The PDK used here is ASAP7 with modified .lib files: the timing, capacitance and power values were changed, while the .lef, .gds and wire RC files are unchanged. All results below are for the modified .lib, and differ from what the original PDK gives.

==> config.mk <==
export PLATFORM = asap7
export DESIGN_NAME = add8_frame_accumulator_flat
export DESIGN_NICKNAME = d
export VERILOG_FILES = /design/src/rtl/add8_frame_accumulator_if.sv /design/src/rtl/add8_frame_accumulator.sv /design/src/flat_wrapper.sv
export SDC_FILE = /design/constraint.sdc
export NUM_CORES = 1
export LEC_CHECK = 0
export ABC_AREA = 1
export ABC_CLOCK_PERIOD_IN_PS = 520
export BC_NLDM_LIB_FILES = /design/modified/asap7sc7p5t_AO_RVT_FF_nldm_211120.lib /design/modified/asap7sc7p5t_INVBUF_RVT_FF_nldm_220122.lib /design/modified/asap7sc7p5t_OA_RVT_FF_nldm_211120.lib /design/modified/asap7sc7p5t_SIMPLE_RVT_FF_nldm_211120.lib /design/modified/asap7sc7p5t_SEQ_RVT_FF_nldm_220123.lib
export BUFFER_PORTS_ARGS = -buffer_cell BUFx2_ASAP7_75t_R
export CAP_MARGIN = 40
export CORE_AREA = 1.2 1.2 9.8 10.9
export CORNER = BC
export CTS_BUF_LIST = BUFx4_ASAP7_75t_R BUFx8_ASAP7_75t_R
export DETAILED_ROUTE_END_ITERATION = 6
export DIE_AREA = 0 0 11 12.1
export SLEW_MARGIN = 20
export SYNTH_ARGS = -nofsm -noshare
export SYNTH_HDL_FRONTEND = slang
export SYNTH_SLANG_ARGS = --single-unit
==> constraint.sdc <==
# times in ps, capacitances in fF
create_clock -name clk -period 520 [get_ports clk]
set_input_delay 156 -clock clk [delete_from_list [all_inputs] [get_ports clk]]
set_output_delay 156 -clock clk [all_outputs]
set_load 1 [all_outputs]
==> src/rtl/add8_frame_accumulator_if.sv <==
// Handshake bundle between the adder datapath, the frame accumulator and the result sink.
interface add8_frame_accumulator_if #(
  parameter int ACC_W = 16
);
  logic             in_valid;
  logic             in_ready;
  logic [7:0]       in_s;
  logic             in_cout;
  logic             out_valid;
  logic             out_ready;
  logic [ACC_W-1:0] out_sum;
  logic             out_ovf;

  modport master (
    output in_valid, in_s, in_cout, out_ready,
    input  in_ready, out_valid, out_sum, out_ovf
  );

  modport slave (
    input  in_valid, in_s, in_cout, out_ready,
    output in_ready, out_valid, out_sum, out_ovf
  );
endinterface

==> src/rtl/add8_frame_accumulator.sv <==
// Sums COUNT 9-bit adder results {cout,s} into one frame total with a sticky wrap flag.
// Total is presented on out_valid right after the last accept; one idle bubble after the handshake.
module add8_frame_accumulator #(
  parameter int COUNT = 4,
  parameter int ACC_W = 16
) (
  input  logic                    clk,
  input  logic                    rst_n,
  input  logic                    clear_i,
  output logic                    busy_o,
  add8_frame_accumulator_if.slave bus
);
  localparam int CNT_W = $clog2(COUNT + 1);

  typedef enum logic [1:0] {
    IDLE  = 2'd0,
    ACCUM = 2'd1,
    HOLD  = 2'd2
  } state_e;

  state_e           state_q, state_d;
  logic [ACC_W-1:0] acc_q, acc_d;
  logic [CNT_W-1:0] cnt_q, cnt_d;
  logic             ovf_q, ovf_d;

  logic [ACC_W-1:0] addend;
  logic [ACC_W:0]   sum;
  logic [CNT_W-1:0] cnt_inc;
  logic             accept;

  assign addend  = ACC_W'({bus.in_cout, bus.in_s});
  assign sum     = {1'b0, acc_q} + {1'b0, addend};
  assign cnt_inc = cnt_q + CNT_W'(1);
  assign accept  = bus.in_valid && bus.in_ready;

  always_ff @(posedge clk or negedge rst_n) begin
    if (!rst_n) begin
      state_q <= IDLE;
      acc_q   <= '0;
      cnt_q   <= '0;
      ovf_q   <= 1'b0;
    end else begin
      state_q <= state_d;
      acc_q   <= acc_d;
      cnt_q   <= cnt_d;
      ovf_q   <= ovf_d;
    end
  end

  always_comb begin
    state_d = state_q;
    acc_d   = acc_q;
    cnt_d   = cnt_q;
    ovf_d   = ovf_q;
    case (state_q)
      IDLE: begin
        if (accept) begin
          acc_d   = addend;
          cnt_d   = CNT_W'(1);
          ovf_d   = 1'b0;
          state_d = (COUNT == 1) ? HOLD : ACCUM;
        end
      end
      ACCUM: begin
        if (accept) begin
          acc_d = sum[ACC_W-1:0];
          cnt_d = cnt_inc;
          ovf_d = ovf_q | sum[ACC_W];
          if (cnt_inc == CNT_W'(COUNT)) begin
            state_d = HOLD;
          end
        end
      end
      HOLD: begin
        if (bus.out_ready) begin
          acc_d   = '0;
          cnt_d   = '0;
          ovf_d   = 1'b0;
          state_d = IDLE;
        end
      end
      default: state_d = IDLE;
    endcase
    // Abort wins over both a pending accept and a pending output handshake.
    if (clear_i) begin
      acc_d   = '0;
      cnt_d   = '0;
      ovf_d   = 1'b0;
      state_d = IDLE;
    end
  end

  assign bus.in_ready  = (state_q != HOLD);
  assign bus.out_valid = (state_q == HOLD);
  assign bus.out_sum   = (state_q == HOLD) ? acc_q : '0;
  assign bus.out_ovf   = (state_q == HOLD) ? ovf_q : 1'b0;
  assign busy_o        = (state_q != IDLE);
endmodule

==> src/flat_wrapper.sv <==
// flat-port wrapper written by rule: the top's interface ports become plain ports
module add8_frame_accumulator_flat 
#(
  parameter int COUNT = 4,
  parameter int ACC_W = 16
)
  (clk, rst_n, clear_i, busy_o, bus_in_valid, bus_in_s, bus_in_cout, bus_out_ready, bus_in_ready, bus_out_valid, bus_out_sum, bus_out_ovf);
  add8_frame_accumulator_if #(.ACC_W(ACC_W)) bus_i ();
  input  logic clk;
  input  logic rst_n;
  input  logic clear_i;
  output logic busy_o;
  input wire logic [$bits(bus_i.in_valid)-1:0] bus_in_valid;
  input wire logic [$bits(bus_i.in_s)-1:0] bus_in_s;
  input wire logic [$bits(bus_i.in_cout)-1:0] bus_in_cout;
  input wire logic [$bits(bus_i.out_ready)-1:0] bus_out_ready;
  output wire logic [$bits(bus_i.in_ready)-1:0] bus_in_ready;
  output wire logic [$bits(bus_i.out_valid)-1:0] bus_out_valid;
  output wire logic [$bits(bus_i.out_sum)-1:0] bus_out_sum;
  output wire logic [$bits(bus_i.out_ovf)-1:0] bus_out_ovf;
  assign bus_i.in_valid = bus_in_valid;
  assign bus_i.in_s = bus_in_s;
  assign bus_i.in_cout = bus_in_cout;
  assign bus_i.out_ready = bus_out_ready;
  assign bus_in_ready = bus_i.in_ready;
  assign bus_out_valid = bus_i.out_valid;
  assign bus_out_sum = bus_i.out_sum;
  assign bus_out_ovf = bus_i.out_ovf;
  add8_frame_accumulator #(.COUNT(COUNT), .ACC_W(ACC_W)) u_core (.clk(clk), .rst_n(rst_n), .clear_i(clear_i), .busy_o(busy_o), .bus(bus_i));
endmodule
==> asap7_excerpts/config.mk <==
# From asap7/config.mk (excerpt)
# A value set with ?= is a default, which the design's own settings replace.
export DONT_USE_CELLS          = *x1p*_ASAP7* *xp*_ASAP7*
export DONT_USE_CELLS          += SDF* ICG*
export IO_PLACER_H             ?= M4
export IO_PLACER_V             ?= M5
export PLACE_DENSITY ?= 0.60
export MIN_ROUTING_LAYER       ?= M2
export MIN_CLK_ROUTING_LAYER   ?= M4
export MAX_ROUTING_LAYER       ?= M7
==> asap7_excerpts/tech.lef <==
# From asap7/lef/asap7_tech_1x_201209.lef (excerpt)
LAYER M1
  TYPE ROUTING ;
  DIRECTION VERTICAL ;
  PITCH 0.036 ;
  WIDTH 0.018 ;
END M1
LAYER M2
  TYPE ROUTING ;
  DIRECTION HORIZONTAL ;
  WIDTH 0.018 ;
  PITCH 0.045 0.036 ;
END M2
LAYER M3
  TYPE ROUTING ;
  DIRECTION VERTICAL ;
  PITCH 0.036 ;
  WIDTH 0.018 ;
END M3
LAYER M4
  TYPE ROUTING ;
  DIRECTION HORIZONTAL ;
  PITCH 0.048 ;
  WIDTH 0.024 ;
END M4
LAYER M5
  TYPE ROUTING ;
  DIRECTION VERTICAL ;
  PITCH 0.048 ;
  WIDTH 0.024 ;
END M5
LAYER M6
  TYPE ROUTING ;
  DIRECTION HORIZONTAL ;
  PITCH 0.064 ;
  WIDTH 0.032 ;
END M6
LAYER M7
  TYPE ROUTING ;
  DIRECTION VERTICAL ;
  PITCH 0.064 ;
  WIDTH 0.032 ;
  TYPE ROUTING ;
  DIRECTION VERTICAL ;
END M7
# From asap7/lef/asap7sc7p5t_28_R_1x_220121a.lef (excerpt)
SITE asap7sc7p5t
  CLASS CORE ;
  SIZE 0.054 BY 0.270 ;
END asap7sc7p5t
==> asap7_excerpts/setRC.tcl <==
# From asap7/setRC.tcl (excerpt)
# kohm/um and fF/um, for estimates until the routed wires are extracted.
set_layer_rc -layer M2 -resistance 4.62311E-02 -capacitance 1.84542E-01
set_layer_rc -layer M3 -resistance 3.63251E-02 -capacitance 1.53955E-01
set_layer_rc -layer M4 -resistance 2.03083E-02 -capacitance 1.89434E-01
set_layer_rc -layer M5 -resistance 1.93005E-02 -capacitance 1.71593E-01
set_layer_rc -layer M6 -resistance 1.18619E-02 -capacitance 1.76146E-01
set_layer_rc -layer M7 -resistance 1.25311E-02 -capacitance 1.47030E-01
set_wire_rc -signal -resistance 3.23151E-02 -capacitance 1.73323E-01
set_wire_rc -clock -resistance 5.13971E-02 -capacitance 1.44549E-01
==> asap7_excerpts/modified/cells.lib <==
/* modified .lib: these are not the original PDK's values */
/* Excerpt of the modified library that the flow read. It holds, for a selection of cell families,
   the type with the most instances after synthesis (run 1). Some cells of the worst setup path
   after synthesis (run 1) are included. Some of that path's arcs have their delay table, with only
   the index points near the path's slews and loads. Of an arc's conditions, only those that set its
   delay on the path are kept. The other tables are samples, cut to their first index points. All
   files have the units and conditions of the first. Other cells, attributes and tables are omitted.
   */
/* /design/modified/asap7sc7p5t_AO_RVT_FF_nldm_211120.lib (modified) */
library (asap7sc7p5t_AO_RVT_FF_nldm_211120) {
  delay_model : table_lookup;
  capacitive_load_unit (1,ff);
  leakage_power_unit : "1pW";
  time_unit : "1ps";
  voltage_unit : "1V";
  nom_voltage : 0.77;
  lu_table_template (delay_template_7x7_x1) {
    variable_1 : input_net_transition;
    variable_2 : total_output_net_capacitance;
  }
  cell (AO21x1_ASAP7_75t_R) {
    area : 0.08748;
    leakage_power () {
      value : 48.3889;
    }
    pin (Y) {
      direction : output;
      function : "(A1 * A2) + (B)";
      timing () {
        related_pin : "A1";
        timing_sense : positive_unate;
        timing_type : combinational;
        cell_rise (delay_template_7x7_x1) {
          index_1 ("5, 10");
          index_2 ("0.72, 1.44");
          values ( \
            "16.1202, 19.094", \
            "17.268, 20.2467" \
          );
        }
      }
    }
    pin (A1) {
      direction : input;
      capacitance : 0.694409;
      rise_capacitance : 0.694409;
      fall_capacitance : 0.684989;
    }
    pin (A2) {
      direction : input;
      capacitance : 0.710274;
      rise_capacitance : 0.710274;
      fall_capacitance : 0.710081;
    }
    pin (B) {
      direction : input;
      capacitance : 0.710599;
      rise_capacitance : 0.702036;
      fall_capacitance : 0.710599;
    }
  }
}
/* /design/modified/asap7sc7p5t_INVBUF_RVT_FF_nldm_220122.lib (modified) */
library (asap7sc7p5t_INVBUF_RVT_FF_nldm_211120) {
  lu_table_template (delay_template_7x7_x1) {
    variable_1 : input_net_transition;
    variable_2 : total_output_net_capacitance;
  }
  cell (BUFx2_ASAP7_75t_R) {
    area : 0.0729;
    leakage_power () {
      value : 34.7914;
    }
    pin (Y) {
      direction : output;
      function : "A";
      timing () {
        related_pin : "A";
        timing_sense : positive_unate;
        timing_type : combinational;
        cell_rise (delay_template_7x7_x1) {
          index_1 ("5, 10");
          index_2 ("1.44, 2.88, 5.76");
          values ( \
            "11.5497, 13.6312, 17.3222", \
            "12.9375, 15.0137, 18.7069" \
          );
        }
      }
    }
    pin (A) {
      direction : input;
      capacitance : 0.646287;
      rise_capacitance : 0.646287;
      fall_capacitance : 0.645911;
    }
  }
  cell (INVx1_ASAP7_75t_R) {
    area : 0.04374;
    leakage_power () {
      value : 13.6988;
    }
    pin (Y) {
      direction : output;
      function : "!A";
      timing () {
        related_pin : "A";
        timing_sense : negative_unate;
        timing_type : combinational;
        cell_rise (delay_template_7x7_x1) {
          index_1 ("5, 10, 20, 40, 80");
          index_2 ("0.72, 1.44, 2.88, 5.76");
          values ( \
            "4.47881, 6.18182, 9.51658, 16.094", \
            "5.75337, 7.632, 10.9517, 17.5634", \
            "7.55712, 10.0525, 13.9846, 20.5998", \
            "10.0769, 13.386, 18.6534, 26.6295", \
            "13.5441, 18.0875, 25.1091, 35.8469" \
          );
        }
      }
    }
    pin (A) {
      direction : input;
      capacitance : 0.69739;
      rise_capacitance : 0.697352;
      fall_capacitance : 0.69739;
    }
  }
}
/* /design/modified/asap7sc7p5t_OA_RVT_FF_nldm_211120.lib (modified) */
library (asap7sc7p5t_OA_RVT_FF_nldm_211120) {
  lu_table_template (delay_template_7x7_x1) {
    variable_1 : input_net_transition;
    variable_2 : total_output_net_capacitance;
  }
  cell (OA21x2_ASAP7_75t_R) {
    area : 0.10206;
    pin (Y) {
      direction : output;
      function : "(A1 * B) + (A2 * B)";
      timing () {
        related_pin : "A1";
        timing_sense : positive_unate;
        timing_type : combinational;
        cell_fall (delay_template_7x7_x1) {
          index_1 ("10, 20, 40");
          index_2 ("1.44, 2.88");
          values ( \
            "21.6667, 24.6433", \
            "24.3056, 27.273", \
            "28.4771, 31.5408" \
          );
        }
      }
    }
    pin (A1) {
      direction : input;
      capacitance : 0.643091;
      rise_capacitance : 0.634525;
      fall_capacitance : 0.643091;
    }
    pin (A2) {
      direction : input;
      capacitance : 0.67443;
      rise_capacitance : 0.67443;
      fall_capacitance : 0.674358;
    }
    pin (B) {
      direction : input;
      capacitance : 0.661774;
      rise_capacitance : 0.661774;
      fall_capacitance : 0.654422;
    }
  }
  cell (OAI21x1_ASAP7_75t_R) {
    area : 0.11664;
    leakage_power () {
      value : 65.9337;
    }
    pin (Y) {
      direction : output;
      function : "(!A1 * !A2) + (!B)";
    }
    pin (A1) {
      direction : input;
      capacitance : 1.28878;
      rise_capacitance : 1.28878;
      fall_capacitance : 1.27392;
    }
    pin (A2) {
      direction : input;
      capacitance : 1.12208;
      rise_capacitance : 1.12071;
      fall_capacitance : 1.12208;
    }
    pin (B) {
      direction : input;
      capacitance : 1.43405;
      rise_capacitance : 1.4334;
      fall_capacitance : 1.43405;
    }
  }
}
/* /design/modified/asap7sc7p5t_SIMPLE_RVT_FF_nldm_211120.lib (modified) */
library (asap7sc7p5t_SIMPLE_RVT_FF_nldm_250407) {
  lu_table_template (delay_template_7x7) {
    variable_1 : input_net_transition;
    variable_2 : total_output_net_capacitance;
  }
  power_lut_template (power_template_7x7) {
    variable_1 : input_transition_time;
    variable_2 : total_output_net_capacitance;
  }
  cell (AND3x1_ASAP7_75t_R) {
    area : 0.08748;
    cell_leakage_power : 26.4377;
    leakage_power () {
      value : 26.4377;
    }
    pin (Y) {
      direction : output;
      function : "(A * B * C)";
      timing () {
        related_pin : "A";
        timing_sense : positive_unate;
        timing_type : combinational;
        cell_rise (delay_template_7x7) {
          index_1 ("5, 10");
          index_2 ("0.72, 1.44, 2.88");
          values ( \
            "20.043, 23.3005, 28.8629", \
            "21.6409, 24.8803, 30.434" \
          );
        }
      }
    }
    pin (A) {
      direction : input;
      capacitance : 0.738254;
      rise_capacitance : 0.737237;
      fall_capacitance : 0.738254;
    }
    pin (B) {
      direction : input;
      capacitance : 0.692065;
      rise_capacitance : 0.692065;
      fall_capacitance : 0.679442;
    }
    pin (C) {
      direction : input;
      capacitance : 0.729321;
      rise_capacitance : 0.729321;
      fall_capacitance : 0.71583;
    }
  }
  cell (FAx1_ASAP7_75t_R) {
    area : 0.20412;
    pin (CON) {
      direction : output;
      function : "(!A * !B) + (!A * !CI) + (!B * !CI)";
      timing () {
        related_pin : "CI";
        timing_sense : negative_unate;
        timing_type : combinational;
        when : "(A * !B)";
        cell_fall (delay_template_7x7) {
          index_1 ("5, 10, 20");
          index_2 ("0.72, 1.44, 2.88");
          values ( \
            "8.46168, 10.8026, 15.3837", \
            "9.57772, 11.9369, 16.5396", \
            "11.8158, 14.2495, 18.8648" \
          );
        }
      }
    }
    pin (SN) {
      direction : output;
      function : "(A * B * !CI) + (A * !B * CI) + (!A * B * CI) + (!A * !B * !CI)";
    }
    pin (A) {
      direction : input;
      capacitance : 1.73679;
      rise_capacitance : 1.73679;
      fall_capacitance : 1.73519;
    }
    pin (B) {
      direction : input;
      capacitance : 1.90568;
      rise_capacitance : 1.9029;
      fall_capacitance : 1.90568;
    }
    pin (CI) {
      direction : input;
      capacitance : 1.4036;
      rise_capacitance : 1.40168;
      fall_capacitance : 1.4036;
    }
  }
  cell (MAJx2_ASAP7_75t_R) {
    area : 0.13122;
    cell_leakage_power : 90.0204;
    leakage_power () {
      value : 90.0204;
    }
    pin (Y) {
      direction : output;
      function : "(A * B) + (A * C) + (B * C)";
    }
    pin (A) {
      direction : input;
      capacitance : 0.561076;
      rise_capacitance : 0.561076;
      fall_capacitance : 0.560816;
    }
    pin (B) {
      direction : input;
      capacitance : 1.06309;
      rise_capacitance : 1.0537;
      fall_capacitance : 1.06309;
    }
    pin (C) {
      direction : input;
      capacitance : 0.915501;
      rise_capacitance : 0.913334;
      fall_capacitance : 0.915501;
    }
  }
  cell (NAND2x1_ASAP7_75t_R) {
    area : 0.08748;
    cell_leakage_power : 46.0044;
    leakage_power () {
      value : 46.0044;
    }
    pin (Y) {
      direction : output;
      function : "(!A) + (!B)";
      timing () {
        related_pin : "B";
        timing_sense : negative_unate;
        timing_type : combinational;
        cell_rise (delay_template_7x7) {
          index_1 ("5, 10");
          index_2 ("0.72, 1.44, 2.88");
          values ( \
            "5.79354, 7.73024, 11.4178", \
            "7.2576, 9.22224, 12.9179" \
          );
        }
      }
      internal_power () {
        related_pin : "B";
        rise_power (power_template_7x7) {
          index_1 ("5, 10");
          index_2 ("0.72, 1.44");
          values ( \
            "0.489495, 0.535176", \
            "0.446448, 0.486082" \
          );
        }
      }
    }
    pin (A) {
      direction : input;
      capacitance : 0.971082;
      rise_capacitance : 0.971082;
      fall_capacitance : 0.940779;
    }
    pin (B) {
      direction : input;
      capacitance : 0.972495;
      rise_capacitance : 0.971046;
      fall_capacitance : 0.972495;
    }
  }
  cell (NOR2x1_ASAP7_75t_R) {
    area : 0.08748;
    cell_leakage_power : 29.3587;
    leakage_power () {
      value : 29.3587;
    }
    pin (Y) {
      direction : output;
      function : "(!A * !B)";
      timing () {
        related_pin : "A";
        timing_sense : negative_unate;
        timing_type : combinational;
        cell_fall (delay_template_7x7) {
          index_1 ("10, 20, 40");
          index_2 ("1.44, 2.88");
          values ( \
            "9.9683, 13.3284", \
            "12.6612, 16.3774", \
            "16.3617, 21.1912" \
          );
        }
      }
      internal_power () {
        related_pin : "B";
        rise_power (power_template_7x7) {
          index_1 ("5, 10, 20");
          index_2 ("0.72, 1.44");
          values ( \
            "0.571121, 0.58432", \
            "0.556447, 0.567393", \
            "0.553854, 0.559408" \
          );
        }
      }
    }
    pin (A) {
      direction : input;
      capacitance : 1.1766;
      rise_capacitance : 1.13697;
      fall_capacitance : 1.1766;
    }
    pin (B) {
      direction : input;
      capacitance : 1.19253;
      rise_capacitance : 1.19253;
      fall_capacitance : 1.19041;
    }
  }
  cell (OR2x2_ASAP7_75t_R) {
    area : 0.08748;
    cell_leakage_power : 77.9633;
    leakage_power () {
      value : 77.9633;
    }
    pin (Y) {
      direction : output;
      function : "(A) + (B)";
      timing () {
        related_pin : "A";
        timing_sense : positive_unate;
        timing_type : combinational;
        cell_rise (delay_template_7x7) {
          index_1 ("5, 10, 20");
          index_2 ("1.44, 2.88");
          values ( \
            "18.9973, 22.1299", \
            "21.0731, 24.1975", \
            "24.9852, 28.1096" \
          );
        }
      }
    }
    pin (A) {
      direction : input;
      capacitance : 0.568378;
      rise_capacitance : 0.555896;
      fall_capacitance : 0.568378;
    }
    pin (B) {
      direction : input;
      capacitance : 0.566322;
      rise_capacitance : 0.566322;
      fall_capacitance : 0.565756;
    }
  }
  cell (TIEHIx1_ASAP7_75t_R) {
    area : 0.04374;
    cell_leakage_power : 0.345938;
    leakage_power () {
      value : 0.345938;
    }
    pin (H) {
      direction : output;
      function : "1";
    }
  }
  cell (XOR2x2_ASAP7_75t_R) {
    area : 0.16038;
    cell_leakage_power : 115.136;
    leakage_power () {
      value : 115.136;
    }
    pin (Y) {
      direction : output;
      function : "(A * !B) + (!A * B)";
      timing () {
        related_pin : "A";
        timing_sense : non_unate;
        timing_type : combinational;
        cell_rise (delay_template_7x7) {
          index_1 ("5, 10, 20");
          index_2 ("1.44, 2.88");
          values ( \
            "17.3685, 19.3123", \
            "18.4717, 20.4187", \
            "20.3905, 22.339" \
          );
        }
      }
    }
    pin (A) {
      direction : input;
      capacitance : 0.806619;
      rise_capacitance : 0.744162;
      fall_capacitance : 0.806619;
    }
    pin (B) {
      direction : input;
      capacitance : 0.876209;
      rise_capacitance : 0.876209;
      fall_capacitance : 0.870912;
    }
  }
}
/* /design/modified/asap7sc7p5t_SEQ_RVT_FF_nldm_220123.lib (modified) */
library (asap7sc7p5t_SEQ_RVT_FF_nldm_220123) {
  lu_table_template (delay_template_7x7) {
    variable_1 : input_net_transition;
    variable_2 : total_output_net_capacitance;
  }
  power_lut_template (passive_power_template_7x1) {
    variable_1 : input_transition_time;
  }
  cell (DFFASRHQNx1_ASAP7_75t_R) {
    area : 0.37908;
    leakage_power () {
      value : 120.123;
    }
    pin (QN) {
      direction : output;
      function : "IQN";
      timing () {
        related_pin : "CLK";
        timing_sense : non_unate;
        timing_type : rising_edge;
        cell_rise (delay_template_7x7) {
          index_1 ("5, 10");
          index_2 ("0.72, 1.44, 2.88");
          values ( \
            "45.0716, 49.3805, 56.4926", \
            "46.92, 51.2412, 58.3567" \
          );
        }
      }
    }
    pin (CLK) {
      direction : input;
      capacitance : 0.407553;
      rise_capacitance : 0.407553;
      fall_capacitance : 0.407396;
      internal_power () {
        when : "(!D * !RESETN * !SETN * !QN)";
        rise_power (passive_power_template_7x1) {
          index_1 ("5, 10");
          values ( \
            "0.38133, 0.375812" \
          );
        }
      }
    }
    pin (D) {
      direction : input;
      capacitance : 0.504977;
      rise_capacitance : 0.504977;
      fall_capacitance : 0.502614;
    }
    pin (RESETN) {
      direction : input;
      capacitance : 0.650356;
      rise_capacitance : 0.650356;
      fall_capacitance : 0.648245;
    }
    pin (SETN) {
      direction : input;
      capacitance : 0.943213;
      rise_capacitance : 0.941309;
      fall_capacitance : 0.943213;
    }
    ff (IQN,IQNN) {
      clear : "!SETN";
      clocked_on : "CLK";
      next_state : "!D";
      preset : "!RESETN";
    }
  }
}
# results with the modified .lib
* The excerpt's cells in the synthesized netlist (run 1) *
instances and area
  cell              count  total area (µm²)
  NAND2x1           55     4.811
  NOR2x1            44     3.849
  INVx1             37     1.618
  DFFASRHQNx1       22     8.340
  XOR2x2            13     2.085
  AO21x1            11     0.962
  OAI21x1           7      0.816
  MAJx2             4      0.525
  OA21x2            4      0.408
  AND3x1            3      0.262
  BUFx2             3      0.219
  OR2x2             2      0.175
  FAx1              1      0.204
  TIEHIx1           1      0.044
  other types (19)  54     7.203
  total             261    31.522

* Cell delays on the worst setup path before layout (run 1) *
Ideal clock, no wire load.

start of the path
  kind = input to register
  input arrival = 156.0 ps

arcs
  cell     timing arc  edge in and out  input slew (ps)  fanout  load capacitance (fF)  cell delay (ps)
  INVx1    A to Y      fall to rise     0.0              2       2.48                   7.2
  NOR2x1   B to Y      rise to fall     13.7             2       1.85                   10.7
  INVx1    A to Y      fall to rise     19.8             2       1.87                   11.2
  FAx1     CI to CON   rise to fall     14.0             2       1.85                   14.2
  INVx1    A to Y      fall to rise     26.2             2       1.85                   12.3
  NOR2x1   A to Y      rise to fall     15.2             2       2.03                   12.8
  OA21x2   A1 to Y     fall to fall     15.4             2       1.75                   23.7
  NAND2x1  A to Y      fall to rise     10.7             1       0.97                   9.6
  NAND2x1  B to Y      rise to fall     11.0             2       1.78                   8.3
  XOR2x2   A to Y      fall to rise     11.0             1       0.97                   18.0
  NAND2x1  B to Y      rise to fall     5.7              1       0.97                   5.4
  NAND2x1  B to Y      fall to rise     9.8              1       0.97                   7.9
  NAND2x1  B to Y      rise to fall     11.4             1       0.97                   6.6
  NAND2x1  B to Y      fall to rise     9.3              1       0.50                   6.5

at the end point
  data arrival time = 310.4 ps
  data required time = 501.9 ps
  slack = 191.5 ps

# results with the modified .lib
==> results.txt, run 1 <==
status - complete, no violations
Arrival @ worst endpoint - 206 ps
largest net degree at the start of global routing - 23
DRC - 0
Setup crit end kind - primary output
grt ovf - 0
via count - 2188
period utilization - 0.6969
Util after Layout - 0.4573
synthesized area per cell - 0.1208 µm²
number of nets in the layout - 331
maximum clock path buffer count - 2
CTS Buf Count - 3
Layout Skew - 1.818 ps
first-pass GRT wire length - 1014 µm
Slew @ Worst Pin - 95.86 ps
Seq/Total Area, Yosys - 0.2646
TritonCTS clock tree - done
Routed WL per cell - 1.597 µm
VDD IR max - 2.402 mV
Slowest-stage cell, CP - DFFASRHQNx1
PwrDens - 12790 nW/µm²
Total GRT Usage - 0.05799
Reg clk slew, reported paths - 16 ps
postcts setup bufs - 0
Syn Std Cell Area - 31.52 µm²
vias per inst - 5.683
H-tree depth - 1
top sig layer - M5
prevailing post-synth register cell - DFFASRHQNx1
number of DRC markers in iteration 0 - 25
Die Height - 12.10 µm
CP max stage delay - 77 ps
share of layout cells above drive strength 1 - 0.2667
M4 Wirelength - 31 µm
Die W - 11 µm
ys async rst share - 1.000
RSZ-0062 raised after global routing - no
Clock Latency Late Sink - 35 ps
wl on M2 - 248 µm
Tmin final - 362.4 ps
crit-path max FO - 21
Max Cap Viol - 0
Routed WL - 615 µm
Worst Setup SP - u_core.state_q[0]$_DFFE_PN0P_
Synth top area share - 0.2646
max frequency - 2.760 GHz
CP Cell Sequence - NAND2x2 -> NOR2x1 -> BUFx2
Post-synth top cells - NAND2x1 (55), NOR2x1 (44), INVx1 (37), DFFASRHQNx1 (22), XOR2x2 (13)
kind of critical path - reg2out
Distinct cells, synth - 33
M3 wire length - 308 µm
Final Hold Fails - 0
LEAKAGE - 11.72 nW
synthesis-to-finish area growth - 16.97%
# rows - 35
Cells after Synth - 261
hold_buf cts - 0
area leader, netlist - DFFASRHQNx1
Min-Delay Path Class - reg2reg
setup_tns - 0 ps
min-delay src - u_core.cnt_q[2]$_DFFE_PN0P_
Worst R2R Start - u_core.state_q[0]$_DFFE_PN0P_
number of global-route vias before repair - 2139
worst path required time - 364 ps
max-slew violation count - 0
IO Port Bufs - 33
count leader, synth - NAND2x1
clock sink count - 22
cts repair resizes - 0
CP startpoint kind - register
# IOs - 34
Antenna Nets Post-Route - 0
Ys Warns - 1
initial core utilization - 0.3910
total power - 471.6 µW
Die Footprint - 133.1 µm²
register bit total from synthesis - 22
max_slew headroom - 0.7004
DRT Pass-1 Iters - 3
largest cells by area after synthesis - DFFASRHQNx1 (26%), NAND2x1 (15%), NOR2x1 (12%), XOR2x2 (6.6%), NAND3x1 (6.1%)
Setup violations, final - 0
clock root buffer - BUFx4
routability cong. - 0.5606
core area - 80.63 µm²
Inserted Diodes - 0
DPL Wire Length - 497.5 µm
layout by cell type, fill, tap and decap left out, types with 3 or more instances in the layout:
master       instances
OAI21x1              7
NAND3x1             12
INVx2                3
NOR2x1              44
BUFx2               33
BUFx4                3
DFFASRHQNx1         22
XNOR2x2              5
AO22x1               4
NAND2x2              4
XOR2x2              13
TIEHIx1             22
NAND2x1             55
OA21x2               4
MAJx2                4
INVx1               38
OAI22x1              5
AND3x1               3
NOR2x2               3
AO21x1              11
per-stage QoR:
step | std cells | hold slack, ps | setup WS (ps) | cell area, µm²
floorplan | 282 | 54.13 | 191.5 | 32.44
global placement | 381 | 56.16 | 172.9 | 36.52
detailed placement | 381 | 57.14 | 170.8 | 36.52
CTS | 385 | 57.43 | 159.9 | 36.87
global route | 385 | 60.00 | 151.5 | 36.87
finish | 385 | 57.37 | 157.6 | 36.87
final cells by class:
type / count / area [µm²]
Fill cell: 471 / 43.75
Multi-Input combinational cell: 192 / 20.83
Sequential cell: 22 / 8.340
Timing Repair Buffer: 33 / 2.406
Tap cell: 70 / 2.041
Inverter: 42 / 1.939
Tie cell: 22 / 0.9623
Clock buffer: 3 / 0.3062
Clock inverter: 1 / 0.04374
logic make-up after synthesis:
| family | synth area share |
|---|---|
| AOI/OAI and AO/OA | 0.1360 |
| buffers and inverters | 0.07308 |
| DFF | 0.2646 |
| and+or+nand+nor | 0.4047 |
| other | 0.001388 |
| adders and majority gates | 0.02313 |
| xor gates and xnor gates | 0.09713 |
sequential cells by signal, indices dropped and copies added, names as in the netlist:
name,count
u_core.acc_q,16
u_core.cnt_q,3
u_core.ovf_q,1
u_core.state_q,2
path summary, 6_finish.rpt:
path / end / slack, ps / cells after the start
hold / removal: u_core.cnt_q[2]$_DFFE_PN0P_ / 57 / 2
hold reg to reg: u_core.cnt_q[2]$_DFFE_PN0P_ / 57 / 2
setup / recovery: bus_out_sum[10] / 158 / 3
min in group asynchronous: u_core.acc_q[4]$_DFFE_PN0P_ / 119 / 1
max in group asynchronous: u_core.acc_q[8]$_DFFE_PN0P_ / 385 / 1
setup reg to reg: u_core.cnt_q[1]$_DFFE_PN0P_ / 219 / 7
worst max-delay path: cells and delay by family (launching register included):
kind / cells / cell delay, ps
buf+inv: 1 / 16
simple gates: 2 / 69
flops: 1 / 77
power by group:
group          leakage, nW  internal, mW  total [mW]  switching (mW)
clock network       0.0982        0.0182      0.0361          0.0180
logic                 10.2         0.161       0.321           0.160
registers             1.45        0.0827       0.115          0.0320
total                 11.7         0.262       0.472           0.210
routing by layer:
layer / global-route usage / vias to the layer above
M1: - / 891
M6: 0 / 0
M2: 0.1317 / 1183
M3: 0.1180 / 84
M7: 0 / -
M4: 0.01197 / 30
M5: 0.01959 / 0
Power figures use the tool's default switching activity.
==> inputs of run 2 (changes only) <==
--- a/config.mk
+++ b/config.mk
@@ -5,16 +5,16 @@
 export SDC_FILE = /design/constraint.sdc
 export NUM_CORES = 1
 export LEC_CHECK = 0
-export ABC_AREA = 1
-export ABC_CLOCK_PERIOD_IN_PS = 520
+export ABC_AREA = 0
+export ABC_CLOCK_PERIOD_IN_PS = 330
 export BC_NLDM_LIB_FILES = /design/modified/asap7sc7p5t_AO_RVT_FF_nldm_211120.lib /design/modified/asap7sc7p5t_INVBUF_RVT_FF_nldm_220122.lib /design/modified/asap7sc7p5t_OA_RVT_FF_nldm_211120.lib /design/modified/asap7sc7p5t_SIMPLE_RVT_FF_nldm_211120.lib /design/modified/asap7sc7p5t_SEQ_RVT_FF_nldm_220123.lib
 export BUFFER_PORTS_ARGS = -buffer_cell BUFx2_ASAP7_75t_R
 export CAP_MARGIN = 40
-export CORE_AREA = 1.2 1.2 9.8 10.9
+export CORE_AREA = 1.2 1.2 9.2 10.2
 export CORNER = BC
 export CTS_BUF_LIST = BUFx4_ASAP7_75t_R BUFx8_ASAP7_75t_R
 export DETAILED_ROUTE_END_ITERATION = 6
-export DIE_AREA = 0 0 11 12.1
+export DIE_AREA = 0 0 10.4 11.4
 export SLEW_MARGIN = 20
 export SYNTH_ARGS = -nofsm -noshare
 export SYNTH_HDL_FRONTEND = slang
==> constraint.sdc (replaced) <==
# times in ps, capacitances in fF
create_clock -name clk -period 330 [get_ports clk]
set_input_delay 99 -clock clk [delete_from_list [all_inputs] [get_ports clk]]
set_output_delay 99 -clock clk [all_outputs]
set_load 1 [all_outputs]
# results with the modified .lib
==> run 2 against run 1 <==
Synthesized cell count fell by 20%. Clock-buffer cell count did not move. Total power fell by 45%. Non-clock buffer count rose by 4. Area after synthesis fell by 13%. Sequential cell count did not move. Combinational power fell by 64%. Cell count fell by 15%. Sequential power fell by 23%. Register-to-register slack got worse by 150 ps. Global-route usage rose by 0.19 points. Critical path type unchanged. Critical endpoint is now bus_out_sum[15].
==> results.txt, run 2 <==
maximum clock path buffer count - 2 (unchanged)
clock root buffer - BUFx4
grt ovf - 0 (unchanged)
H-tree depth - 1 (unchanged)
synthesis-to-finish area growth - 19.68%
prevailing post-synth register cell - DFFASRHQNx1
Antenna Nets Post-Route - 0 (unchanged)
synthesized area per cell - 0.1318 µm² (+9.1%)
Die Footprint - 118.6 µm² (-11%)
status - complete, no violations
Synth top area share - 0.3043 (+0.03969)
Total GRT Usage - 0.05986 (+0.001872)
CP bufs+invs - 3 (+2)
max_slew headroom - 0.8109 (+0.1104)
via count - 2140 (-2.2%)
Cells after Synth - 208 (-20%)
CP startpoint kind - register
max frequency - 3.469 GHz
fill cell count - 371 (-21%)
Inserted Diodes - 0 (unchanged)
post-synthesis adder-cell area fraction - 0.01702 (-0.006105)
largest family of logic cells by synthesized area - simple AND/OR/NAND/NOR gates
share of layout cells above drive strength 1 - 0.4144 (+0.1478)
Clock Latency Late Sink - 35 ps (about the same)
DRT Pass-1 Iters - 3 (unchanged)
CP Cell Sequence - INVx2 -> NAND2x1 -> BUFx3 -> NOR2x1 -> BUFx2
# rows - 32 (-8.6%)
max-slew violation count - 0 (unchanged)
Final Hold Fails - 0 (unchanged)
Setup crit end kind - primary output
number of nets in the layout - 279 (-16%)
Min-Delay Path Class - reg2reg
Reg clk slew, reported paths - 16 ps (about the same)
TritonCTS clock tree - done
initial core utilization - 0.3997 (+0.008695)
DPL Wire Length - 435.9 µm (-12%)
postcts setup bufs - 0 (unchanged)
largest cells by area after synthesis - DFFASRHQNx1 (30%), XNOR2x2 (6.4%), AND3x1 (5.7%), NOR2x1 (5.1%), AND2x2 (4.8%)
Seq/Total Area, Yosys - 0.3043 (+0.03969)
Post-synth top cells - DFFASRHQNx1 (22), AND3x1 (18), INVx1 (18), NOR2x1 (16), AND2x2 (15)
R2R setup slack - 71 ps (-148 ps)
area leader, netlist - DFFASRHQNx1
max FFs per register - 16 (unchanged)
Max Cap Viol - 0 (unchanged)
Ys Warns - 1 (unchanged)
Arrival @ worst endpoint - 189 ps (-17 ps)
clock sink count - 22 (unchanged)
count leader, synth - DFFASRHQNx1
Slew @ Worst Pin - 60.52 ps (-35.34 ps)
cts repair resizes - 0 (unchanged)
Biggest register - u_core.acc_q
family with the most delay on the worst path - buffers and inverters
Setup violations, final - 0 (unchanged)
PwrDens - 7976 nW/µm² (-38%)
number of DRC markers in iteration 0 - 56 (+120%)
CTS Buf Count - 3 (unchanged)
dpl cells - 323 (-15%)
CP max stage delay - 61 ps (-16 ps)
crit-path max FO - 15 (-29%)
kind of critical path - reg2out
RSZ-0062 raised after global routing - no
core area - 68.58 µm² (-15%)
vias per inst - 6.544 (+15%)
register bit total from synthesis - 22 (unchanged)
Die Height - 11.40 µm (-5.8%)
most common cell after layout, fill and taps aside - BUFx2
Slowest-stage cell, CP - DFFASRHQNx1
first-pass GRT wire length - 947 µm (-6.6%)
ys async rst share - 1.000 (unchanged)
routability cong. - 0.5421 (-3.3%)
DRC - 0 (unchanged)
Distinct cells, synth - 37 (+12%)
worst path required time - 231 ps (-133 ps)
Routed WL - 578 µm (-6.0%)
Syn Std Cell Area - 27.41 µm² (-13%)
IO Port Bufs - 33 (unchanged)
# IOs - 34 (unchanged)
Die W - 10.40 µm (-5.5%)
largest net degree at the start of global routing - 23 (unchanged)
VDD IR max - 2.159 mV (-10%)
complex-gate fraction of the synthesized area - 0.2463 (+0.1103)
register area - 8.340 µm² (unchanged)
Routed WL per cell - 1.768 µm (+11%)
fin cells - 327 (-15%)
post-synthesis xor/xnor area fraction - 0.1069 (+0.009783)
Simple-Gate Fraction of Synth Area - 0.2681 (-0.1366)
period utilization - 0.8735
Layout Skew - 1.828 ps (+0.01058 ps)
setup_tns - 0 ps (unchanged)
hold_buf cts - 0 (unchanged)
number of global-route vias before repair - 2017 (-5.7%)
commonest non-fill, non-tap cells in the layout - BUFx2 (33), DFFASRHQNx1 (22), TIEHIx1 (22)
area of the multi-input gates - 17.50 µm² (-16%)
Tmin final - 288.3 ps
LEAKAGE - 10.11 nW (-14%)
Largest regs - u_core.acc_q x16, u_core.cnt_q x3, u_core.state_q x2
## run 2: where the power goes
| group | leakage (nW) | switching, mW | internal (mW) | total, mW |
|---|---|---|---|---|
| registers | 1.45 | 0.00640 | 0.0816 | 0.0880 |
| logic | 8.55 | 0.0502 | 0.0648 | 0.115 |
| clock network | 0.105 | 0.0296 | 0.0290 | 0.0586 |
| total | 10.1 | 0.0862 | 0.175 | 0.262 |
## run 2: per-layer routing
metal | vias to the layer above | global-route usage | routed length, µm
M1 | 817 | - | -
M6 | 0 | 0 | 0
M5 | 0 | 0.01534 | 18
M2 | 1189 | 0.1436 | 243
M3 | 114 | 0.1184 | 272
M7 | - | 0 | 0
M4 | 20 | 0.01304 | 43
## run 2: cell families (layout without fill, tap and decap cells)
logic type	count (synthesis)	in the layout
fa+ha+maj	3	3
xor+xnor	18	18
other cells	1	22
buf+inv	29	63
flops	22	22
compound gates	55	55
simple gates	80	80
## run 2: area by class of cell
cell class,count,share of cell area
multi-input cells,156,0.5333
flip-flops and latches,22,0.2542
repair buffers,37,0.08400
well taps,64,0.05689
inverters,22,0.03111
tie cells,22,0.02933
clock buffers,3,0.009333
clock inverters,1,0.001778
## run 2: path summary, 6_finish.rpt
kind,startpoint,endpoint,depth (start not counted)
worst max-delay path,u_core.state_q[1]$_DFFE_PN0P_,bus_out_sum[15],5
worst min-delay path,u_core.acc_q[0]$_DFFE_PN0P_,u_core.acc_q[0]$_DFFE_PN0P_,1
worst max register to register,u_core.acc_q[1]$_DFFE_PN0P_,u_core.acc_q[9]$_DFFE_PN0P_,6
worst min register to register,u_core.acc_q[0]$_DFFE_PN0P_,u_core.acc_q[0]$_DFFE_PN0P_,1
max in group asynchronous,rst_n,u_core.cnt_q[0]$_DFFE_PN0P_,1
min in group asynchronous,rst_n,u_core.acc_q[2]$_DFFE_PN0P_,1
## run 2: worst register-to-register path: stages, from the launching register on
cell and delay (ps):
DFFASRHQNx1 66, OA211x2 47, AOI211x1 24, AO21x2 31, AO21x2 29, AO21x1 22, AND3x2 25
## run 2: metrics by stage
| stage | setup WS [ps] | utilization | hold slack, ps | power, mW | instance area [µm²] |
|---|---|---|---|---|---|
| 2_1_floorplan | 46.09 | - | 52.02 | 0.1875 | 28.33 |
| 3_3_place_gp | 31.18 | 0.4730 | 55.96 | 0.2045 | 32.44 |
| 3_5_place_dp | 30.95 | 0.4730 | 55.61 | 0.2045 | 32.44 |
| 4_1_cts | 41.86 | 0.4783 | 55.97 | 0.2638 | 32.81 |
| 5_1_grt | 33.19 | 0.4783 | 58.14 | 0.2707 | 32.81 |
| 6_report | 41.75 | 0.4783 | 55.76 | 0.2616 | 32.81 |
==> inputs of run 3 (changes only) <==
--- a/config.mk
+++ b/config.mk
@@ -10,11 +10,12 @@
 export BC_NLDM_LIB_FILES = /design/modified/asap7sc7p5t_AO_RVT_FF_nldm_211120.lib /design/modified/asap7sc7p5t_INVBUF_RVT_FF_nldm_220122.lib /design/modified/asap7sc7p5t_OA_RVT_FF_nldm_211120.lib /design/modified/asap7sc7p5t_SIMPLE_RVT_FF_nldm_211120.lib /design/modified/asap7sc7p5t_SEQ_RVT_FF_nldm_220123.lib
 export BUFFER_PORTS_ARGS = -buffer_cell BUFx2_ASAP7_75t_R
 export CAP_MARGIN = 40
-export CORE_AREA = 1.2 1.2 9.2 10.2
+export CORE_AREA = 1.2 1.2 9.6 9.8
 export CORNER = BC
 export CTS_BUF_LIST = BUFx4_ASAP7_75t_R BUFx8_ASAP7_75t_R
 export DETAILED_ROUTE_END_ITERATION = 6
-export DIE_AREA = 0 0 10.4 11.4
+export DIE_AREA = 0 0 10.8 11
+export GPL_TIMING_DRIVEN = 0
 export SLEW_MARGIN = 20
 export SYNTH_ARGS = -nofsm -noshare
 export SYNTH_HDL_FRONTEND = slang
# results with the modified .lib
==> run 3 against run 2 <==
Sequential cell count did not move. Via count fell by 2.9%. Clock skew barely moved. Hold slack improved by 0.86 ps. Total power rose by 0.55%. Sequential share of layout area fell by 0.079 points. Non-clock buffer count rose by 3. Routed wire length fell by 0.69%. Clock power rose by 2%. Register-to-register slack got worse by 11 ps. Critical path depth fell by 1. Die area rose by 0.20%. Largest cell class unchanged. Largest power group unchanged. Highest routed layer unchanged.
==> results.txt, run 3 (synthesis gave the netlist of run 2 again) <==
status - complete, no violations
Inserted Diodes - 0 (unchanged)
Die Footprint - 118.8 µm² (+0.20%)
synthesis-to-finish area growth - 20.06%
Clock Latency Late Sink - 35 ps (about the same)
share of layout cells above drive strength 1 - 0.4211 (+0.006604)
Arrival @ worst endpoint - 193 ps (+3 ps)
setup_tns - 0 ps (unchanged)
CP bufs+invs - 3 (unchanged)
Tmin final - 291.6 ps (+3.319 ps)
IO Port Bufs - 33 (unchanged)
H-tree depth - 1 (unchanged)
max FFs per register - 16 (unchanged)
family with the most delay on the worst path - buffers and inverters
max frequency - 3.430 GHz (-1.1%)
cts repair resizes - 0 (unchanged)
CP Cell Sequence - BUFx2 -> BUFx2 -> AND3x1 -> BUFx2
Biggest register - u_core.acc_q
routability cong. - 0.5627 (+3.8%)
commonest non-fill, non-tap cells in the layout - BUFx2 (40), DFFASRHQNx1 (22), TIEHIx1 (22)
number of nets in the layout - 282 (+1.1%)
first-pass GRT wire length - 904 µm (-4.5%)
most common cell after layout, fill and taps aside - BUFx2
fin cells - 328 (+0.31%)
crit-path max FO - 10 (-5)
CTS Buf Count - 3 (unchanged)
final hold slack - 56.61 ps (+0.8568 ps)
worst path required time - 231 ps (about the same)
DRT Pass-1 Iters - 3 (unchanged)
period utilization - 0.8835 (+0.01006)
VDD IR max - 2.054 mV (-4.9%)
kind of critical path - reg2out
Total GRT Usage - 0.05918 (-0.0006799)
top sig layer - M5
number of global-route vias before repair - 1912 (-5.2%)
largest net degree at the start of global routing - 23 (unchanged)
TritonCTS clock tree - done
Final Hold Fails - 0 (unchanged)
via count - 2078 (-2.9%)
Max Cap Viol - 0 (unchanged)
clock root buffer - BUFx4
max_slew headroom - 0.8123 (+0.001440)
initial core utilization - 0.3938 (-0.005862)
RSZ-0062 raised after global routing - no
postcts setup bufs - 0 (unchanged)
Routed WL - 574 µm (-0.69%)
vias per inst - 6.335 (-3.2%)
CP dominant cell by count - BUFx2
Min-Delay Path Class - reg2reg
M3 wire length - 272 µm (unchanged)
PwrDens - 7995 nW/µm² (+0.24%)
Layout Skew - 1.801 ps (-0.02703 ps)
grt ovf - 0 (unchanged)
DRC - 0 (unchanged)
max-slew violation count - 0 (unchanged)
DPL Wire Length - 441.6 µm (+1.3%)
LEAKAGE - 10.10 nW (about the same)
M4 Wirelength - 45 µm (+4.7%)
number of DRC markers in iteration 0 - 27 (-52%)
dpl cells - 324 (+0.31%)
Largest regs - u_core.acc_q x16, u_core.cnt_q x3, u_core.state_q x2
CP max stage delay - 61 ps (about the same)
wl on M2 - 238 µm (-2.1%)
Slew @ Worst Pin - 60.06 ps (-0.4609 ps)
clock sink count - 22 (unchanged)
Die Height - 11 µm (-3.5%)
maximum clock path buffer count - 2 (unchanged)
CP startpoint kind - register
Setup crit end kind - primary output
Routed WL per cell - 1.750 µm (-0.99%)
Reg clk slew, reported paths - 16 ps (about the same)
total power - 263.1 µW (+0.55%)
# IOs - 34 (unchanged)
Antenna Nets Post-Route - 0 (unchanged)
Die W - 10.80 µm (+3.8%)
core area - 69.60 µm² (+1.5%)
hold_buf cts - 0 (unchanged)
# rows - 31 (-3.1%)
Setup violations, final - 0 (unchanged)
Slowest-stage cell, CP - DFFASRHQNx1
==> run 3: cell count changes in the layout (fill, tap and decap cells not counted), sizes merged <==
cell,previous run,this run
BUF,40,43
==> run 3: area by class of cell <==
class                   instances  area, µm²
inverters                      22      1.021
multi-input cells             156      17.50
tie cells                      22     0.9623
clock inverters                 1    0.05832
clock buffers                   3     0.3062
plain buffers                   7     0.5103
fillers                       420      36.70
flip-flops and latches         22      8.340
well taps                      62      1.808
repair buffers                 33      2.406
==> run 3: stage by stage <==
stage	area, µm²	worst slack [ps]	utilization
2_1_floorplan	28.33	46.09	-
3_3_place_gp	32.54	15.59	0.4675
3_5_place_dp	32.54	15.05	0.4675
4_1_cts	32.91	37.35	0.4728
5_1_grt	32.91	30.70	0.4728
6_report	32.91	38.43	0.4728
==> run 3: final timing paths <==
path	startpoint	endpoint	slack (ps)	depth (start not counted)
setup reg to reg	u_core.state_q[1]$_DFFE_PN0P_	u_core.acc_q[15]$_DFFE_PN0P_	60	7
hold / removal	u_core.acc_q[0]$_DFFE_PN0P_	u_core.acc_q[0]$_DFFE_PN0P_	57	1
hold reg to reg	u_core.acc_q[0]$_DFFE_PN0P_	u_core.acc_q[0]$_DFFE_PN0P_	57	1
min in group asynchronous	rst_n	u_core.acc_q[10]$_DFFE_PN0P_	61	1
setup / recovery	u_core.state_q[0]$_DFFE_PN0P_	bus_out_sum[7]	38	4
max in group asynchronous	rst_n	u_core.state_q[0]$_DFFE_PN0P_	253	1
==> run 3: routing by layer <==
metal	vias up	global-route usage
M4	22	0.01672
M3	82	0.1133
M1	823	-
M5	0	0.01665
M2	1151	0.1421
M6	0	0
M7	-	0
==> run 3: power by group <==
group	internal, mW	total (mW)	switching, mW
registers	0.0816	0.0883	0.00669
clock network	0.0290	0.0596	0.0305
logic	0.0652	0.115	0.0500
total	0.176	0.263	0.0872
